===== src/rtl/mc_window_counter_if.sv =====
// mc_window_counter_if: serial readout and status bundle driven by mc_window_counter.
// The master side is the counter and the slave side is the frame consumer.
interface mc_window_counter_if #(
    parameter int AW = 3
);
    logic          serial_out;
    logic          ser_valid;
    logic [AW-1:0] addr;
    logic          ovf_ch;
    logic          ovf_global;
    logic          ovf_rtc;
    logic          busy;

    modport master (
        output serial_out, ser_valid, addr, ovf_ch, ovf_global, ovf_rtc, busy
    );

    modport slave (
        input serial_out, ser_valid, addr, ovf_ch, ovf_global, ovf_rtc, busy
    );
endinterface


===== src/rtl/mc_window_counter.sv =====
// mc_window_counter: multi-channel event counter, RTC-closed windows, serial snapshot readout.
// Define MC_WINDOW_COUNTER_PARITY_EN to append an even-parity bit after each channel word.
//
// state | meaning
// IDLE  | counting only; waits for an rtc edge to snapshot the window
// SHIFT | snapshot being shifted out, channel 0 first, MSB first
module mc_window_counter #(
    parameter int NUM_CH   = 8,
    parameter int CNT_W    = 16,
    parameter int SATURATE = 0
) (
    input  logic                 clk,
    input  logic                 reset,
    input  logic [NUM_CH-1:0]    ch,
    input  logic                 rtc,
    mc_window_counter_if.master  bus
);
    localparam int AW = (NUM_CH > 1) ? $clog2(NUM_CH) : 1;
`ifdef MC_WINDOW_COUNTER_PARITY_EN
    localparam int WORD_LEN = CNT_W + 1;
`else
    localparam int WORD_LEN = CNT_W;
`endif
    localparam int BW = $clog2(WORD_LEN);
    localparam int SW = $clog2(CNT_W);
    localparam logic [CNT_W-1:0] CNT_MAX = '1;
    localparam logic [CNT_W-1:0] CNT_ONE = {{(CNT_W-1){1'b0}}, 1'b1};

    typedef enum logic {IDLE = 1'b0, SHIFT = 1'b1} state_t;

    state_t state, state_nxt;

    logic [NUM_CH-1:0] ch_s1, ch_s2, ch_s3;
    logic              rtc_s1, rtc_s2, rtc_s3;
    logic [NUM_CH-1:0] ch_ev;
    logic              rtc_ev;

    logic [CNT_W-1:0]  cnt    [NUM_CH];
    logic [NUM_CH-1:0] ovf;
    logic [CNT_W-1:0]  sh_cnt [NUM_CH];
    logic [NUM_CH-1:0] sh_ovf;
    logic              ovf_global_q;
    logic              ovf_rtc_q;

    logic [AW-1:0]     ch_idx;
    logic [BW-1:0]     bit_idx;
    logic              snap;
    logic              last_bit;

    logic [CNT_W-1:0]  cur_word;
    logic [SW-1:0]     bit_sel;

    always_ff @(posedge clk or posedge reset) begin
        if (reset) begin
            ch_s1  <= '0;
            ch_s2  <= '0;
            ch_s3  <= '0;
            rtc_s1 <= 1'b0;
            rtc_s2 <= 1'b0;
            rtc_s3 <= 1'b0;
        end else begin
            ch_s1  <= ch;
            ch_s2  <= ch_s1;
            ch_s3  <= ch_s2;
            rtc_s1 <= rtc;
            rtc_s2 <= rtc_s1;
            rtc_s3 <= rtc_s2;
        end
    end

    assign ch_ev    = ch_s2 & ~ch_s3;
    assign rtc_ev   = rtc_s2 & ~rtc_s3;
    assign snap     = (state == IDLE) && rtc_ev;
    assign last_bit = (state == SHIFT) && (ch_idx == AW'(NUM_CH - 1))
                      && (bit_idx == BW'(WORD_LEN - 1));

    // A channel event landing in the snapshot cycle belongs to the new window.
    always_ff @(posedge clk or posedge reset) begin
        if (reset) begin
            for (int i = 0; i < NUM_CH; i++) begin
                cnt[i] <= '0;
            end
            ovf <= '0;
        end else begin
            for (int i = 0; i < NUM_CH; i++) begin
                if (snap) begin
                    cnt[i] <= ch_ev[i] ? CNT_ONE : '0;
                    ovf[i] <= 1'b0;
                end else if (ch_ev[i]) begin
                    if (cnt[i] == CNT_MAX) begin
                        ovf[i] <= 1'b1;
                        cnt[i] <= (SATURATE != 0) ? CNT_MAX : '0;
                    end else begin
                        cnt[i] <= cnt[i] + CNT_ONE;
                    end
                end
            end
        end
    end

    always_ff @(posedge clk or posedge reset) begin
        if (reset) begin
            for (int i = 0; i < NUM_CH; i++) begin
                sh_cnt[i] <= '0;
            end
            sh_ovf       <= '0;
            ovf_global_q <= 1'b0;
            ovf_rtc_q    <= 1'b0;
        end else if (snap) begin
            sh_cnt       <= cnt;
            sh_ovf       <= ovf;
            ovf_global_q <= |ovf;
            ovf_rtc_q    <= 1'b0;
        end else if ((state == SHIFT) && rtc_ev) begin
            ovf_rtc_q    <= 1'b1;
        end
    end

    always_ff @(posedge clk or posedge reset) begin
        if (reset) begin
            ch_idx  <= '0;
            bit_idx <= '0;
        end else if (snap || last_bit) begin
            ch_idx  <= '0;
            bit_idx <= '0;
        end else if (state == SHIFT) begin
            if (bit_idx == BW'(WORD_LEN - 1)) begin
                bit_idx <= '0;
                ch_idx  <= ch_idx + 1'b1;
            end else begin
                bit_idx <= bit_idx + 1'b1;
            end
        end
    end

    always_ff @(posedge clk or posedge reset) begin
        if (reset) begin
            state <= IDLE;
        end else begin
            state <= state_nxt;
        end
    end

    always_comb begin
        state_nxt = state;
        case (state)
            IDLE:    if (rtc_ev)   state_nxt = SHIFT;
            SHIFT:   if (last_bit) state_nxt = IDLE;
            default: state_nxt = IDLE;
        endcase
    end

    always_comb begin
        bus.serial_out = 1'b0;
        bus.ser_valid  = 1'b0;
        bus.addr       = '0;
        bus.ovf_ch     = 1'b0;
        bus.busy       = 1'b0;
        bus.ovf_global = ovf_global_q;
        bus.ovf_rtc    = ovf_rtc_q;
        cur_word       = sh_cnt[ch_idx];
        bit_sel        = SW'(CNT_W - 1) - SW'(bit_idx);
        if (state == SHIFT) begin
            bus.ser_valid = 1'b1;
            bus.busy      = 1'b1;
            bus.addr      = ch_idx;
            bus.ovf_ch    = sh_ovf[ch_idx];
`ifdef MC_WINDOW_COUNTER_PARITY_EN
            if (bit_idx == BW'(CNT_W)) begin
                bus.serial_out = ^cur_word;
            end else begin
                bus.serial_out = cur_word[bit_sel];
            end
`else
            bus.serial_out = cur_word[bit_sel];
`endif
        end
    end
endmodule


===== src/flat_wrapper.sv =====
// flat-port wrapper written by rule: the top's interface ports become plain ports
module mc_window_counter_flat 
#(
    parameter int NUM_CH   = 8,
    parameter int CNT_W    = 16,
    parameter int SATURATE = 0
)
  (clk, reset, ch, rtc, bus_serial_out, bus_ser_valid, bus_addr, bus_ovf_ch, bus_ovf_global, bus_ovf_rtc, bus_busy);
  mc_window_counter_if #(.AW(3)) bus_i ();
  input  logic clk;
  input  logic reset;
  input  logic [NUM_CH-1:0] ch;
  input  logic rtc;
  output wire logic [$bits(bus_i.serial_out)-1:0] bus_serial_out;
  output wire logic [$bits(bus_i.ser_valid)-1:0] bus_ser_valid;
  output wire logic [$bits(bus_i.addr)-1:0] bus_addr;
  output wire logic [$bits(bus_i.ovf_ch)-1:0] bus_ovf_ch;
  output wire logic [$bits(bus_i.ovf_global)-1:0] bus_ovf_global;
  output wire logic [$bits(bus_i.ovf_rtc)-1:0] bus_ovf_rtc;
  output wire logic [$bits(bus_i.busy)-1:0] bus_busy;
  assign bus_serial_out = bus_i.serial_out;
  assign bus_ser_valid = bus_i.ser_valid;
  assign bus_addr = bus_i.addr;
  assign bus_ovf_ch = bus_i.ovf_ch;
  assign bus_ovf_global = bus_i.ovf_global;
  assign bus_ovf_rtc = bus_i.ovf_rtc;
  assign bus_busy = bus_i.busy;
  mc_window_counter #(.NUM_CH(NUM_CH), .CNT_W(CNT_W), .SATURATE(SATURATE)) u_core (.clk(clk), .reset(reset), .ch(ch), .rtc(rtc), .bus(bus_i));
endmodule

===== config.mk =====
export PLATFORM = asap7
export DESIGN_NAME = mc_window_counter_flat
export DESIGN_NICKNAME = d
export VERILOG_FILES = /design/src/rtl/mc_window_counter_if.sv /design/src/rtl/mc_window_counter.sv /design/src/flat_wrapper.sv
export SDC_FILE = /design/constraint.sdc
export NUM_CORES = 1
export LEC_CHECK = 0
export BUFFER_PORTS_ARGS = -buffer_cell BUFx2_ASAP7_75t_R
export CORE_UTILIZATION = 63
export CORNER = TC
export CTS_CLUSTER_DIAMETER = 30
export DETAILED_ROUTE_END_ITERATION = 10
export GPL_TIMING_DRIVEN = 1
export HOLD_SLACK_MARGIN = 3.0
export PLACE_DENSITY = 0.82
export SLEW_MARGIN = 15
export SYNTH_ARGS = -nofsm -noshare
export SYNTH_HDL_FRONTEND = slang
export SYNTH_SLANG_ARGS = --single-unit
export TNS_END_PERCENT = 10

===== constraint.sdc =====
# times in ps, capacitances in fF
create_clock -name clk -period 990 [get_ports clk]
set_input_delay 49.5 -clock clk [delete_from_list [all_inputs] [get_ports clk]]
set_output_delay 49.5 -clock clk [all_outputs]
set_load 3 [all_outputs]

==> results of run 1 <==
-- power by group through the flow --
stage / clock network (mW) / registers, mW / logic, mW
after floorplan: 0 / 0.444 / 0.247
after CTS: 0.307 / 0.468 / 0.258
after global routing: 0.319 / 0.473 / 0.273
after global placement: 0 / 0.474 / 0.250
final: 0.306 / 0.469 / 0.261
after detailed placement: 0 / 0.473 / 0.256
-- final timing paths --
check,start,endpoint,slack [ps],depth (start not counted)
max,u_core.ch_idx[1],bus_serial_out,310,8
min,rtc,u_core.rtc_s1,9,4
max reg2reg,u_core.state,u_core.sh_cnt[69],557,6
min reg2reg,u_core.ch_s1[0],u_core.ch_s2[0],44,1
max in group asynchronous,reset,u_core.cnt[41],779,6
min in group asynchronous,reset,u_core.ch_s1[3],18,5
-- state kept, by name (all words and copies together) (netlist names) --
signal and flops:
u_core.bus.ovf_rtc 1, u_core.ch_s3 8, u_core.bus.ovf_global 1, u_core.ch_s1 8
u_core.ch_s2 8, u_core.ovf 8, u_core.rtc_s1 1, u_core.rtc_s2 1
u_core.rtc_s3 1, u_core.cnt 128, u_core.ch_idx 3, u_core.state 1
u_core.sh_cnt 128, u_core.bit_idx 4, u_core.sh_ovf 8
-- through the flow --
stage                util  setup slack, ps  power [mW]
floorplan               -             84.2       0.691
global placement    0.685              426       0.723
detailed placement  0.685              416       0.729
CTS                 0.720              315        1.03
global route        0.724              285        1.07
finish              0.724              310        1.04
-- kinds of logic (layout without fill, tap and decap cells) --
| kind of cell | Yosys count | count (layout) | share of synthesized area |
|---|---|---|---|
| other | 1 | 309 | 0.000206 |
| and+or+nand+nor | 512 | 512 | 0.215 |
| buffers and inverters | 120 | 173 | 0.0349 |
| DFF | 309 | 309 | 0.552 |
| xor gates and xnor gates | 47 | 47 | 0.0355 |
| AOI/OAI and AO/OA | 287 | 287 | 0.163 |
-- cells in the final DEF, fill, tap and decap left out, drive strengths merged, types with 19 or more instances in the layout --
cell type	instances
XOR2	37
OA211	28
OR3	67
AND3	84
NAND2	79
TIEHI	309
INV	47
AO21	19
AO221	37
OR4	31
OR2	38
AND2	179
OAI21	37
BUF	126
NOR2	20
DFFASRHQN	309
AOI21	139
-- tightest hold or removal path: stages --
cell   delay, ps
BUFx2         15
BUFx2         18
BUFx2         18
BUFx2         17
-- what timing repair did --
item / in CTS / in global routing
setup buffers: 0 / 0
hold endpoints to repair: 57 / 7
hold buffers: 32 / 5
-- per-layer routing --
layer  global-route usage  share of wire
M2                  0.287           0.36
M3                  0.221           0.50
M4                 0.0292           0.12
M5                 0.0233          0.022
M6                      0              0
M7                      0              0
-- cell type report --
class,count,area share
sequential,309,0.488
clock buffer,62,0.0398
tap,134,0.0163
inverter,47,0.00875
multi-input combinational,846,0.366
timing repair buffer,64,0.0243
tie,309,0.0564
==> flow_metrics.py, run 1 <==
metrics = {
    "clock_tree": {
        "insertion_delay_ps": 96,
        "cts_resized": 0,
        "htreeDepth": 2,
        "tritoncts_num_sinks": 309,
        "numCtsBuffers": 37,
        "clk_path_buf_depth": 3,
        "cts_tree": "built",
        "path_clk_slew_ps": 16,
        "cts_root_buffer": "BUFx4",
    },
    "critical_path": {
        "worst_setup_path_end_kind": "output pin",
        "critical_path_required_ps": 941,
        "crit_slowest_cell": "DFFASRHQNx1",
        "crit_top_cell": "AO221x1",
        "cp_top_family": "compound AO/OA/AOI/OAI gates",
        "crit_buf_inv": 1,
        "cp.arrival_ps": 630,
        "path_cells": "NOR2x1 -> AO221x1 -> AO221x1 -> OA211x2 -> OA221x2 -> OR4x1 -> AOI21x1 -> BUFx2",
        "cp_slowest_stage_delay_ps": 156,
        "worstSetupPathType": "reg2out",
        "worst_setup_path_start_kind": "flop",
        "cp_max_fo": 31,
    },
    "synth": {
        "ys.flop_type": "DFFASRHQNx1",
        "synth_area_leader_cell": "DFFASRHQNx1",
        "synth_common_cells": "DFFASRHQNx1 (309), AND2x2 (178), AOI21x1 (139), AND3x1 (84), NAND2x1 (79)",
        "synth-seq-cells": 309,
        "syn_inst": 1276,
        "ys_async_sr_fraction": 1.00,
        "yosys_warnings": 1,
        "synthTopCellsByArea": "DFFASRHQNx1 (55%), AOI21x1 (7.6%), AND2x2 (7.3%), AND3x1 (3.5%), NAND2x1 (3.3%)",
        "syn-cell-area_um2": 212,
        "netlist-cell-type-count": 30,
        "synth_top_area_share": 0.552,
        "synth_most_common_cell": "DFFASRHQNx1",
        "ys_seq_area_frac": 0.552,
        "avgSynthCellArea_um2": 0.166,
    },
    "sta": {
        "rsz0062_at_grt": "no",
        "hold_slack_ps": 8.76,
        "hold_viol_final": 0,
        "relSlewSlack": 0.178,
        "tightest_slew_ps": 263,
        "fin_crit_sh": 0.686,
        "slew_viol_final": 0,
        "finalCriticalPeriod_ps": 680,
        "fin_skew_ps": 7.50,
        "fmax_mhz": 1470,
        "tns_ps": 0,
        "setup_viol": 0,
    },
    "floorplanning": {
        "fp.dieW_um": 20.4,
        "top_level_ports": 20,
        "die-area_um2": 414,
        "num_rows": 67,
        "die_y_um": 20.4,
        "fp.coreArea_um2": 331,
        "start_util": 0.641,
    },
    "cells_and_area": {
        "finalInstanceArea_um2": 240,
        "layout.cells.non_filler": 1771,
        "fin_nets": 1625,
        "regArea_um2": 117,
        "num-fill-cells": 1571,
        "layout-drive-gt1-share": 0.268,
        "multi_input_area_um2": 87.8,
        "num_antenna_cells": 0,
        "syn_to_final_growth_pct": 12.9,
    },
    "drt": {
        "wl_um": 3840,
        "vias": 13400,
        "drtPass1Iterations": 6,
        "wl_m2_um": 1370,
        "drt_iter0_markers": 441,
        "wl_per_cell_um": 2.17,
        "drc": 0,
        "antenna_left": 0,
        "wl_m4_um": 450,
        "wl_m3_um": 1930,
        "viasPerCell": 7.55,
    },
    "power_and_ir_drop": {
        "switching_share": 0.318,
        "powerDensity_nw_per_um2": 4320,
        "power.internal_mw": 0.706,
        "p_comb_frac": 0.252,
        "pwr-share-clk": 0.295,
        "seqPwrFrac": 0.452,
        "worst_ir_drop_vdd_v": 0.00131,
        "leakagePower_nw": 163,
        "switching_power_mw": 0.330,
    },
    "place": {
        "dpl-instance-area_um2": 227,
        "hpwlAfterDp_um": 2630,
        "portBuffers": 19,
        "dp_cells": 1670,
        "gp_congestion": 0.632,
    },
    "min_path": {
        "holdCritPathClass": "in2reg",
    },
    "flow_run": {
        "cap_viol_max_count": 0,
    },
    "global_routing": {
        "track_usage": 0.113,
        "grt_max_degree": 145,
        "grt_pass1_vias": 11800,
        "grt_pass1_wl_um": 6100,
        "grt_overflow": 0,
    },
    "status": {
        "outcome": "completed",
    },
}
No activity file was read; power rests on OpenSTA's default activity.
==> inputs of run 2 (changes only) <==
==> constraint.sdc (replaced) <==
# times in ps, capacitances in fF
create_clock -name clk -period 690 [get_ports clk]
set_input_delay 34.5 -clock clk [delete_from_list [all_inputs] [get_ports clk]]
set_output_delay 34.5 -clock clk [all_outputs]
set_load 3 [all_outputs]
==> run 2 against run 1 <==
Non-clock buffer count increased by 22. Sequential share of layout area decreased by 0.71 points. First-iteration DRC count increased by 10%. Utilization increased by 1.1 points.
==> flow_metrics.py, run 2 (synthesized netlist as in run 1, its figures left out) <==
metrics = {
    "sta": {
        "fin_crit_sh": 0.869,
        "setup_viol": 0,
        "finalCriticalPeriod_ps": 599,
        "slew_viol_final": 0,
        "fin_skew_ps": 6.61,
        "rsz0062_at_grt": "no",
        "tightest_slew_ps": 256,
        "hold_viol_final": 0,
        "fmax_mhz": 1670,
        "relSlewSlack": 0.200,
        "tns_ps": 0,
        "hold_slack_ps": 19.7,
    },
    "critical_path": {
        "worst_setup_path_start_kind": "flop",
        "critical_path_required_ps": 656,
        "worstSetupPathType": "reg2out",
        "regToRegSetupSlack_ps": 256,
        "cp.arrival_ps": 565,
        "r2r-start": "u_core.state",
        "reg2regPathDepth": 6,
        "worst_setup_path_end_kind": "output pin",
        "cp_max_fo": 22,
        "r2r-end": "u_core.ch_idx[1]",
    },
    "drt": {
        "drc": 0,
        "antenna_left": 0,
        "vias": 13500,
        "drt_iter0_markers": 485,
        "viasPerCell": 7.52,
        "drtPass1Iterations": 4,
        "wl_per_cell_um": 2.15,
        "wl_um": 3860,
    },
    "cells_and_area": {
        "regArea_um2": 117,
        "top_regs": "u_core.cnt x128, u_core.sh_cnt x128",
        "mostFrequentLayoutCells": "DFFASRHQNx1 (309), TIEHIx1 (309), AND2x2 (178)",
        "layout-drive-gt1-share": 0.280,
        "multi_input_area_um2": 87.8,
        "syn_to_final_growth_pct": 14.6,
        "num-fill-cells": 1561,
        "num_antenna_cells": 0,
        "fin_nets": 1648,
    },
    "clock_tree": {
        "htreeDepth": 2,
        "numCtsBuffers": 38,
        "cts_tree": "built",
        "insertion_delay_ps": 98,
        "tritoncts_num_sinks": 309,
        "cts_setup_buffers": 0,
        "path_clk_slew_ps": 16,
        "cts_root_buffer": "BUFx4",
        "clk_path_buf_depth": 3,
    },
    "power_and_ir_drop": {
        "seqPwrFrac": 0.432,
        "leakagePower_nw": 168,
        "pwr-share-clk": 0.316,
        "powerDensity_nw_per_um2": 6310,
        "worst_ir_drop_vdd_v": 0.00209,
        "power.internal_mw": 1.05,
        "p_comb_frac": 0.253,
        "switching_power_mw": 0.483,
        "switching_share": 0.314,
    },
    "flow_run": {
        "cap_viol_max_count": 0,
    },
    "floorplanning": {
        "fp.dieW_um": 20.4,
        "num_rows": 67,
        "die_y_um": 20.4,
        "start_util": 0.641,
        "fp.coreArea_um2": 331,
        "top_level_ports": 20,
        "die-area_um2": 414,
    },
    "global_routing": {
        "grt_pass1_vias": 11700,
        "grt_pass1_wl_um": 6120,
        "grt_overflow": 0,
        "track_usage": 0.114,
        "grt_max_degree": 158,
    },
    "place": {
        "portBuffers": 19,
        "gp_congestion": 0.623,
        "hpwlAfterDp_um": 2630,
    },
    "min_path": {
        "holdCritPathClass": "in2async",
    },
    "status": {
        "outcome": "completed",
    },
}
-- run 2: cell types whose count changed in the layout (fill, tap and decap cells not counted) --
cell	delta
BUFx8	+3
BUFx2	+11
BUFx3	+7
BUFx10	+2
INVx8	+1
INVx3	+1
INVx6	+1
BUFx16f	+2
INVx4	-1
BUFx6f	+2
-- run 2: stage by stage --
stage | cell area [um2] | instances | setup WS [ps] | power [mW] | utilization
after global routing | 243 | 1800 | 70.7 | 1.58 | 0.735
after global placement | 227 | 1677 | 210 | 1.04 | 0.686
after floorplan | 226 | 1584 | 235 | 0.989 | -
after detailed placement | 227 | 1677 | 206 | 1.05 | 0.686
after CTS | 242 | 1795 | 99.7 | 1.53 | 0.730
final | 243 | 1800 | 90.5 | 1.54 | 0.735
-- run 2: area by class of cell --
class / count / area share
inverters: 47 / 0.00887
well taps: 134 / 0.0161
flip-flops and latches: 309 / 0.481
clock buffers: 67 / 0.0442
tie cells: 309 / 0.0555
clock inverters: 2 / 0.000779
repair buffers: 86 / 0.0325
multi-input cells: 846 / 0.361
-- run 2: critical path, cell delays in order (launching register included) --
cell and delay, ps:
DFFASRHQNx1 128, INVx1 91, AO221x1 49, AO221x1 33
OA211x2 37, OA221x2 37, OR4x1 40, AOI21x1 17
BUFx2 30
-- run 2: what timing repair did --
item	CTS	global route
hold buffers	49	1
endpoints found under the hold margin	111	1
gates resized for setup	0	0
-- run 2: worst max-delay path by stage --
stage,start,endpoint,slack (ps),cells past startpoint
floorplan,reset,u_core.bit_idx[0],235,1
global placement,u_core.ch_idx[0],bus_serial_out,210,8
detailed placement,u_core.ch_idx[0],bus_serial_out,206,8
CTS,u_core.ch_idx[0],bus_serial_out,100,8
global route,u_core.ch_idx[0],bus_serial_out,71,8
finish,u_core.ch_idx[2],bus_serial_out,91,8
-- run 2: power groups by stage --
stage	combinational [mW]	clock [mW]	sequential, mW
6_report	0.388	0.485	0.663
5_1_grt	0.404	0.506	0.669
4_1_cts	0.382	0.487	0.662
3_5_place_dp	0.377	0	0.670
3_3_place_gp	0.369	0	0.669
2_1_floorplan	0.355	0	0.634
-- run 2: per-layer routing --
layer,GRT usage,vias to the layer above,wire (um)
M1,-,4806,-
M2,0.293,7692,1390
M3,0.221,952,1920
M4,0.0256,81,460
M5,0.0250,2,87
M6,0,0,2
M7,0,-,0
